==> config.mk <==
export PLATFORM = asap7
export DESIGN_NAME = product_rescale_fifo
export DESIGN_NICKNAME = d
export VERILOG_FILES = /design/src/rtl/product_rescale_fifo.sv
export SDC_FILE = /design/constraint.sdc
export NUM_CORES = 1
export LEC_CHECK = 0
export ABC_AREA = 1
export BUFFER_PORTS_ARGS = -buffer_cell BUFx2_ASAP7_75t_R
export CORE_UTILIZATION = 62
export CORNER = WC
export CTS_CLUSTER_SIZE = 8
export DETAILED_ROUTE_END_ITERATION = 6
export PLACE_DENSITY = 0.83
export SETUP_SLACK_MARGIN = 30.0
export SYNTH_ARGS = -nofsm -noshare
export SYNTH_HDL_FRONTEND = slang
export SYNTH_SLANG_ARGS = --single-unit
==> constraint.sdc <==
# times in ps, capacitances in fF
create_clock -name clk -period 572 [get_ports clk]
set_input_delay 57.2 -clock clk [delete_from_list [all_inputs] [get_ports clk]]
set_output_delay 57.2 -clock clk [all_outputs]
set_load 2 [all_outputs]
==> src/rtl/product_rescale_fifo.sv <==
// Q16.16 -> Q8.8 saturating rescaler feeding a first-word-fall-through FIFO.
// Optional macro ROUND_EN adds round-half-up before the >>> 8; otherwise the rescale floors.
module product_rescale_fifo #(
    parameter int DEPTH = 8,
    localparam int AW = $clog2(DEPTH)
) (
    input  logic          clk,
    input  logic          reset,
    input  logic          wr,
    input  logic [31:0]   entry_1,
    output logic          full,
    input  logic          rd,
    output logic [15:0]   output_1,
    output logic          empty,
    output logic [AW:0]   count,
    output logic          sat,
    output logic          overflow,
    output logic          underflow
);

`ifdef ROUND_EN
    localparam logic [32:0] ROUND_ADD = 33'd128;
`else
    localparam logic [32:0] ROUND_ADD = 33'd0;
`endif
    localparam logic [AW:0] PTR_ONE = (AW+1)'(1);

    // Returns {clamped, q8_8}; the 33-bit sum keeps the rounding add from wrapping.
    function automatic logic [16:0] rescale(input logic [31:0] p);
        logic signed [32:0] s;
        logic signed [24:0] q;
        logic [16:0]        r;
        s = $signed({p[31], p}) + $signed(ROUND_ADD);
        q = 25'(s >>> 8);
        if (q > 25'sd32767) begin
            r = {1'b1, 16'h7FFF};
        end else if (q < -25'sd32768) begin
            r = {1'b1, 16'h8000};
        end else begin
            r = {1'b0, q[15:0]};
        end
        return r;
    endfunction

    logic [15:0]  mem_r [DEPTH];
    logic [AW:0]  wr_ptr_r;
    logic [AW:0]  rd_ptr_r;
    logic         sat_r;
    logic         overflow_r;
    logic         underflow_r;
    logic [16:0]  rescaled_s;
    logic         wr_ok_s;
    logic         rd_ok_s;

    // Status derived from registered pointers, write rescale, and acceptance.
    always_comb begin
        rescaled_s = rescale(entry_1);
        empty      = (wr_ptr_r == rd_ptr_r);
        full       = (wr_ptr_r[AW-1:0] == rd_ptr_r[AW-1:0]) && (wr_ptr_r[AW] != rd_ptr_r[AW]);
        count      = wr_ptr_r - rd_ptr_r;
        wr_ok_s    = wr && !full;
        rd_ok_s    = rd && !empty;
        output_1   = mem_r[rd_ptr_r[AW-1:0]];
        sat        = sat_r;
        overflow   = overflow_r;
        underflow  = underflow_r;
    end

    // Pointer and sticky-flag state; reset overrides any same-cycle strobe.
    always_ff @(posedge clk) begin
        if (!reset) begin
            wr_ptr_r    <= '0;
            rd_ptr_r    <= '0;
            sat_r       <= 1'b0;
            overflow_r  <= 1'b0;
            underflow_r <= 1'b0;
        end else begin
            if (wr_ok_s) begin
                wr_ptr_r <= wr_ptr_r + PTR_ONE;
            end
            if (rd_ok_s) begin
                rd_ptr_r <= rd_ptr_r + PTR_ONE;
            end
            if (wr_ok_s && rescaled_s[16]) begin
                sat_r <= 1'b1;
            end
            if (wr && full) begin
                overflow_r <= 1'b1;
            end
            if (rd && empty) begin
                underflow_r <= 1'b1;
            end
        end
    end

    // Storage is never cleared; it is only written on accepted writes outside reset.
    always_ff @(posedge clk) begin
        if (reset && wr_ok_s) begin
            mem_r[wr_ptr_r[AW-1:0]] <= rescaled_s[15:0];
        end
    end

endmodule

==> asap7_excerpts/config.mk <==
# From asap7/config.mk (excerpt)
# A value set with ?= is a default, which the design's own settings replace.
export DONT_USE_CELLS          = *x1p*_ASAP7* *xp*_ASAP7*
export DONT_USE_CELLS          += SDF* ICG*
export IO_PLACER_H             ?= M4
export IO_PLACER_V             ?= M5
export MIN_ROUTING_LAYER       ?= M2
export MIN_CLK_ROUTING_LAYER   ?= M4
export MAX_ROUTING_LAYER       ?= M7
==> asap7_excerpts/tech.lef <==
# From asap7/lef/asap7_tech_1x_201209.lef (excerpt)
LAYER M1
  TYPE ROUTING ;
  DIRECTION VERTICAL ;
  PITCH 0.036 ;
  WIDTH 0.018 ;
END M1
LAYER M2
  TYPE ROUTING ;
  DIRECTION HORIZONTAL ;
  WIDTH 0.018 ;
  PITCH 0.045 0.036 ;
END M2
LAYER M3
  TYPE ROUTING ;
  DIRECTION VERTICAL ;
  PITCH 0.036 ;
  WIDTH 0.018 ;
END M3
LAYER M4
  TYPE ROUTING ;
  DIRECTION HORIZONTAL ;
  PITCH 0.048 ;
  WIDTH 0.024 ;
END M4
LAYER M5
  TYPE ROUTING ;
  DIRECTION VERTICAL ;
  PITCH 0.048 ;
  WIDTH 0.024 ;
END M5
LAYER M6
  TYPE ROUTING ;
  DIRECTION HORIZONTAL ;
  PITCH 0.064 ;
  WIDTH 0.032 ;
END M6
LAYER M7
  TYPE ROUTING ;
  DIRECTION VERTICAL ;
  PITCH 0.064 ;
  WIDTH 0.032 ;
  TYPE ROUTING ;
  DIRECTION VERTICAL ;
END M7
# From asap7/lef/asap7sc7p5t_28_R_1x_220121a.lef (excerpt)
SITE asap7sc7p5t
  CLASS CORE ;
  SIZE 0.054 BY 0.270 ;
END asap7sc7p5t
==> asap7_excerpts/setRC.tcl <==
# From asap7/setRC.tcl (excerpt)
# kohm/um and fF/um, for estimates until the routed wires are extracted.
set_layer_rc -layer M2 -resistance 4.62311E-02 -capacitance 1.84542E-01
set_layer_rc -layer M3 -resistance 3.63251E-02 -capacitance 1.53955E-01
set_layer_rc -layer M4 -resistance 2.03083E-02 -capacitance 1.89434E-01
set_layer_rc -layer M5 -resistance 1.93005E-02 -capacitance 1.71593E-01
set_layer_rc -layer M6 -resistance 1.18619E-02 -capacitance 1.76146E-01
set_layer_rc -layer M7 -resistance 1.25311E-02 -capacitance 1.47030E-01
set_wire_rc -signal -resistance 3.23151E-02 -capacitance 1.73323E-01
set_wire_rc -clock -resistance 5.13971E-02 -capacitance 1.44549E-01
==> asap7_excerpts/cells.lib <==
/* Parts of the Liberty data used for synthesis and timing (excerpt, values as in the source). It
   holds, for a selection of cell families, the type with the most instances after synthesis. Some
   cells of the worst setup path after layout are included. Some of that path's arcs have their
   delay table, with only the index points near the path's slews and loads. All files have the units
   and conditions of the first. Other cells, attributes and tables are omitted. */
/* asap7/lib/NLDM/asap7sc7p5t_AO_RVT_SS_nldm_211120.lib.gz */
library (asap7sc7p5t_AO_RVT_SS_nldm_211120) {
  delay_model : table_lookup;
  capacitive_load_unit (1,ff);
  leakage_power_unit : "1pW";
  time_unit : "1ps";
  voltage_unit : "1V";
  nom_temperature : 100;
  nom_voltage : 0.63;
  operating_conditions (PVT_0P63V_100C) {
    process : 1;
    temperature : 100;
    voltage : 0.63;
  }
  lu_table_template (delay_template_7x7_x1) {
    variable_1 : input_net_transition;
    variable_2 : total_output_net_capacitance;
  }
  cell (AO21x1_ASAP7_75t_R) {
    area : 0.08748;
    pin (Y) {
      direction : output;
      function : "(A1 * A2) + (B)";
      max_capacitance : 46.08;
      timing () {
        related_pin : "A1";
        timing_sense : positive_unate;
        timing_type : combinational;
        cell_fall (delay_template_7x7_x1) {
          index_1 ("10, 20, 40, 80");
          index_2 ("0.72, 1.44");
          values ( \
            "31.0481, 35.7188", \
            "33.9511, 38.566", \
            "39.9389, 44.5827", \
            "48.8057, 53.6596" \
          );
        }
      }
    }
    pin (A1) {
      direction : input;
      capacitance : 0.514506;
    }
    pin (A2) {
      direction : input;
      capacitance : 0.528252;
    }
    pin (B) {
      direction : input;
      capacitance : 0.529141;
    }
  }
}
/* asap7/lib/NLDM/asap7sc7p5t_INVBUF_RVT_SS_nldm_220122.lib.gz */
library (asap7sc7p5t_INVBUF_RVT_SS_nldm_211120) {
  lu_table_template (delay_template_7x7_x1) {
    variable_1 : input_net_transition;
    variable_2 : total_output_net_capacitance;
  }
  cell (BUFx2_ASAP7_75t_R) {
    area : 0.0729;
    pin (Y) {
      direction : output;
      function : "A";
      max_capacitance : 92.16;
      timing () {
        related_pin : "A";
        timing_sense : positive_unate;
        timing_type : combinational;
        cell_rise (delay_template_7x7_x1) {
          index_1 ("20, 40");
          index_2 ("1.44, 2.88");
          values ( \
            "29.897, 35.1704", \
            "36.702, 41.9959" \
          );
        }
      }
    }
    pin (A) {
      direction : input;
      capacitance : 0.5065;
    }
  }
  cell (INVx1_ASAP7_75t_R) {
    area : 0.04374;
    leakage_power () {
      value : 707.158;
    }
    pin (Y) {
      direction : output;
      function : "!A";
      max_capacitance : 46.08;
    }
    pin (A) {
      direction : input;
      capacitance : 0.578766;
    }
  }
  cell (INVx4_ASAP7_75t_R) {
    area : 0.08748;
    pin (Y) {
      direction : output;
      function : "!A";
      max_capacitance : 184.32;
      timing () {
        related_pin : "A";
        timing_sense : negative_unate;
        timing_type : combinational;
        cell_fall (delay_template_7x7_x1) {
          index_1 ("40, 80");
          index_2 ("5.76, 11.52");
          values ( \
            "22.9865, 31.6428", \
            "31.2518, 43.417" \
          );
        }
      }
    }
    pin (A) {
      direction : input;
      capacitance : 2.17094;
    }
  }
}
/* asap7/lib/NLDM/asap7sc7p5t_OA_RVT_SS_nldm_211120.lib.gz */
library (asap7sc7p5t_OA_RVT_SS_nldm_211120) {
  cell (OAI21x1_ASAP7_75t_R) {
    area : 0.11664;
    leakage_power () {
      value : 1909.21;
    }
    pin (Y) {
      direction : output;
      function : "(!A1 * !A2) + (!B)";
      max_capacitance : 46.08;
    }
    pin (A1) {
      direction : input;
      capacitance : 1.02824;
    }
    pin (A2) {
      direction : input;
      capacitance : 0.874367;
    }
    pin (B) {
      direction : input;
      capacitance : 1.16756;
    }
  }
}
/* asap7/lib/NLDM/asap7sc7p5t_SEQ_RVT_SS_nldm_220123.lib */
library (asap7sc7p5t_SEQ_RVT_SS_nldm_220123) {
  lu_table_template (delay_template_7x7) {
    variable_1 : input_net_transition;
    variable_2 : total_output_net_capacitance;
  }
  cell (DFFHQNx1_ASAP7_75t_R) {
    area : 0.2916;
    leakage_power () {
      value : 3148.24;
    }
    pin (QN) {
      direction : output;
      function : "IQN";
      max_capacitance : 46.08;
    }
    pin (CLK) {
      direction : input;
      capacitance : 0.446638;
    }
    pin (D) {
      direction : input;
      capacitance : 0.524726;
    }
    ff (IQN,IQNN) {
      clocked_on : "CLK";
      next_state : "!D";
    }
  }
  cell (DFFHQNx2_ASAP7_75t_R) {
    area : 0.30618;
    pin (QN) {
      direction : output;
      function : "IQN";
      max_capacitance : 92.16;
      timing () {
        related_pin : "CLK";
        timing_sense : non_unate;
        timing_type : rising_edge;
        cell_rise (delay_template_7x7) {
          index_1 ("10, 20, 40");
          index_2 ("1.44, 2.88, 5.76");
          values ( \
            "80.509, 89.3779, 103.4", \
            "84.1702, 93.0629, 107.081", \
            "90.9783, 99.8561, 113.881" \
          );
        }
      }
    }
    pin (CLK) {
      direction : input;
      capacitance : 0.44817;
    }
    pin (D) {
      direction : input;
      capacitance : 0.52508;
    }
    ff (IQN,IQNN) {
      clocked_on : "CLK";
      next_state : "!D";
    }
  }
}
/* asap7/lib/NLDM/asap7sc7p5t_SIMPLE_RVT_SS_nldm_211120.lib.gz */
library (asap7sc7p5t_SIMPLE_RVT_SS_nldm_211120) {
  lu_table_template (delay_template_7x7_x1) {
    variable_1 : input_net_transition;
    variable_2 : total_output_net_capacitance;
  }
  cell (NAND2x1_ASAP7_75t_R) {
    area : 0.08748;
    leakage_power () {
      value : 1019.9;
    }
    pin (Y) {
      direction : output;
      function : "(!A) + (!B)";
      max_capacitance : 46.08;
      timing () {
        related_pin : "B";
        timing_sense : negative_unate;
        timing_type : combinational;
        cell_rise (delay_template_7x7_x1) {
          index_1 ("10, 20");
          index_2 ("1.44, 2.88, 5.76");
          values ( \
            "18.9133, 28.3629, 46.9443", \
            "22.3197, 31.8669, 50.5575" \
          );
        }
      }
    }
    pin (A) {
      direction : input;
      capacitance : 0.924899;
    }
    pin (B) {
      direction : input;
      capacitance : 0.924444;
    }
  }
}
---- Cells and area after synthesis, for the excerpt's cell types ----
cells by type
  cell                           number  area (µm²)
  NAND2x1                        165     14.434
  INVx1                          151     6.605
  DFFHQNx1                       142     41.407
  OAI21x1                        132     15.396
  AO21x1                         102     8.923
  BUFx2                          46      3.353
  types not in the excerpt (20)  285     36.771
  all cells                      1023    126.890

---- Worst setup path after layout, arc by arc ----
Loads are pin plus wire capacitance. Wire resistance can move a delay away from a plain table lookup.
start of the path
  path type ............................... reg-to-output
  launch clock arrival .................... 124.1 ps
arcs
  cell      arc        edge in and out  wire delay to the input (ps)  input transition (ps)  load capacitance (fF)  cell delay (ps)  arrival at the output (ps)
  DFFHQNx2  CLK to QN  rise to rise     0.0                           23.0                   5.31                   105.7            229.8
  INVx4     A to Y     rise to fall     0.5                           63.4                   9.29                   33.7             263.9
  BUFx12f   A to Y     fall to fall     1.5                           41.3                   19.13                  39.9             305.3
  AO21x1    A1 to Y    fall to fall     8.7                           39.4                   1.02                   41.7             355.7
  AO21x1    B to Y     fall to fall     0.1                           20.2                   0.97                   36.5             392.3
  AO21x1    A1 to Y    fall to fall     0.1                           18.0                   0.98                   35.0             427.4
  NAND2x1   B to Y     fall to rise     0.1                           19.0                   1.53                   22.4             449.9
  BUFx2     A to Y     rise to rise     0.4                           36.0                   2.17                   37.9             488.2
end of the path
  arrival time ............................ 488.5 ps
  data required time ...................... 514.8 ps
  setup slack ............................. 26.3 ps

==> impl_metrics.ini <==
[status]
status = finished clean

[sta]
fmax_mhz = 1830
fin_setup_tns_ps = 0
maxSlewViolCount = 0
tightest_slew_ps = 249
finClkSkew_ps = 7.69
slew-limit-headroom_pct = 22.1
min_period_over_period_pct = 95.4
hold_viol = 0
setup_viol = 0
period_needed_ps = 546
rsz0062_at_grt = true

[floorplan]
start_util_pct = 63.4
dieArea_um2 = 266
chipHeight_um = 16.3
fp.dieW_um = 16.3
rows = 52
coreArea_um2 = 200
top_level_ports = 61

[yosys]
ys_seq_area_share_pct = 32.6
syn_area_per_cell_um2 = 0.124
syn-num-nets = 1061
ys_ff_latch = 142
syn-cell-area_um2 = 127
synth_warnings = 1
synthCells = 1023
ys_types = 26

[pwr]
pwr-share-seq_pct = 37.9
comb_power_share_pct = 26.0
power_switching_mw = 0.223
p_int_mw = 0.579
pwr-share-clk_pct = 36.2
power.leakage_nw = 1560
swShare_pct = 27.8
ir_drop_v = 0.00236
power_density_nw_per_um2 = 5790

[worst_setup_path]
cp-start-kind = flop
r2r-start = rd_ptr_r[1]
cpLargestDelayFamily = compound AO/OA/AOI/OAI gates
rrSetupSlack_ps = 59
worst_path_most_repeated_cell = AO21x1
path_cells = INVx4 > BUFx12f > AO21x1 > AO21x1 > AO21x1 > NAND2x1 > BUFx2
cp_num_buf_inv = 3
slowest_delay_ps = 106
worst-path-stages = 7
cp-end-kind = output port
critical_path_class = flop to output port
arrival_ps = 488
worst_r2r_endpoint = mem_r[3][5]
worst_path_max_delay_cell = DFFHQNx2
reg2regPathDepth = 7
critPathMaxFanout = 25
crit_end = output_1[6]
cp.required_ps = 515

[clock_network]
clkLatencyLatePin_ps = 124
cts_num_sinks = 142
clock-root-buffer = BUFx4
clkTransAtPathRegs_ps = 23
cts_buffers = 17
htree_levels = 4
clk_path_buf_depth = 2
cts_tree = done

[finish]
antennaDiodeCount = 0
area_growth_pct = 9.43
regArea_um2 = 41.4
final_layout_size_suffix_gt1_share_pct = 21.3
layout_commonest_cell = NAND2x1
n_fill_cell = 967
final_nets = 1100
multi_input_area_um2 = 71.8
layout.cells.most_common_list = NAND2x1, INVx1, DFFHQNx1, OAI21x1, NAND3x1
fin_area_um2 = 139

[detailed_routing]
final_antenna_net_count = 0
avgViaCountPerCell = 7.46
first_pass_iters = 4
avgRoutedWirePerCell_um = 2.20
first_iter_violations = 143
wl_mm = 2.60
vias = 8791
remaining_drc_errors = 0

[global_route]
grt_pass1_vias = 8025
grt_max_degree = 65
grt-ovfl-total = 0
grt_pass1_wl_mm = 3.99
grt_usage_pct = 11.9

[min_path]
hp-class = input pin to flop

[placement]
dpl_cell_area_um2 = 130
port_buffers = 52
place_congestion = 0.550
hpwl_mm = 1.58

[job]
drv_cap = 0
-- metrics by stage --
stage	std cells	worst slack, ps	power (mW)	hold slack (ps)	utilization (%)
3_3_place_gp	1134	72.8	0.509	79.9	65.0
3_5_place_dp	1134	72.5	0.512	83.5	65.0
6_report	1179	26.3	0.804	10.7	69.4
5_1_grt	1179	8.42	0.823	10.9	69.4
4_1_cts	1171	30.6	0.799	9.06	68.8
2_1_floorplan	1023	122	0.480	76.3	-
-- synthesized netlist by cell type --
| cell | instances | share of area, % |
|---|---|---|
| NOR2x2 | 4 | 0.46 |
| OA21x2 | 66 | 5.3 |
| BUFx3 | 15 | 1.0 |
| NAND2x1 | 165 | 11 |
| NAND2x2 | 3 | 0.34 |
| DFFHQNx1 | 142 | 33 |
| AND3x1 | 7 | 0.48 |
| AND4x1 | 2 | 0.16 |
| INVx2 | 1 | 0.046 |
| NOR2x1 | 17 | 1.2 |
| AO21x1 | 102 | 7.0 |
| BUFx2 | 46 | 2.6 |
| AND2x4 | 1 | 0.11 |
| BUFx6f | 10 | 1.1 |
| NAND3x1 | 113 | 14 |
| XNOR2x2 | 3 | 0.38 |
| XOR2x2 | 2 | 0.25 |
| BUFx4f | 8 | 0.74 |
| XNOR2x1 | 2 | 0.28 |
| INVx1 | 151 | 5.2 |
| OAI21x1 | 132 | 12 |
| FAx1 | 2 | 0.32 |
| OR2x2 | 2 | 0.14 |
| AOI21x1 | 20 | 1.8 |
| AND2x2 | 6 | 0.41 |
| OR3x1 | 1 | 0.069 |
-- tightest hold or removal path: stages --
cell	delay, ps
BUFx2	48
NAND2x1	32
NAND2x1	14
-- power by group through the flow --
stage | clock network, mW | logic [mW] | registers [mW]
3_5_place_dp | 0 | 0.200 | 0.312
3_3_place_gp | 0 | 0.198 | 0.311
6_report | 0.291 | 0.209 | 0.304
5_1_grt | 0.299 | 0.219 | 0.306
4_1_cts | 0.291 | 0.203 | 0.304
2_1_floorplan | 0 | 0.170 | 0.309
-- worst min path at each step --
stage / from / endpoint / slack (ps) / cells after the start
2_1_floorplan: sat / sat / 76 / 1
6_report: entry_1[31] / mem_r[2][15] / 11 / 3
3_5_place_dp: sat / sat / 84 / 1
4_1_cts: entry_1[31] / mem_r[2][15] / 9 / 3
3_3_place_gp: sat / sat / 80 / 1
5_1_grt: entry_1[31] / mem_r[2][15] / 11 / 3
-- area by class of cell --
| class | instances | share of cell area, % |
|---|---|---|
| clock buffers | 31 | 4.98 |
| clock inverters | 1 | 0.0525 |
| inverters | 152 | 4.90 |
| multi-input cells | 650 | 51.7 |
| flip-flops and latches | 142 | 29.8 |
| well taps | 104 | 2.18 |
| repair buffers | 99 | 6.32 |
-- registers in the layout (all words and copies together), names as in the netlist, named ones only --
register and flops:
overflow 1, rd_ptr_r 4, sat 1, wr_ptr_r 4
mem_r 128, underflow 1
-- routing by layer --
metal / GRT usage [%] / vias up / routed length, um
M7: 0 / - / 0
M6: 0 / 0 / 0
M5: 2.65 / 0 / 49
M4: 2.56 / 50 / 341
M3: 24.1 / 632 / 1300
M2: 28.3 / 4745 / 903
M1: - / 3364 / -
-- logic make-up after synthesis --
logic type               synth area share [%]
AO/OA/AOI/OAI                            26.3
XOR/XNOR                                0.908
adder cells (fa/ha/maj)                 0.322
buffers and inverters                    10.8
flip-flops                               32.6
AND/OR/NAND/NOR                          29.0
-- timing repair --
action,CTS,global route
cloned,0,1
hold endpoints to repair,10,0
resized for setup,12,11
hold buffers,3,0
endpoints found under the setup margin,19,17
setup buffers,2,7
pin swaps,0,3
Power figures use the tool's default switching activity.
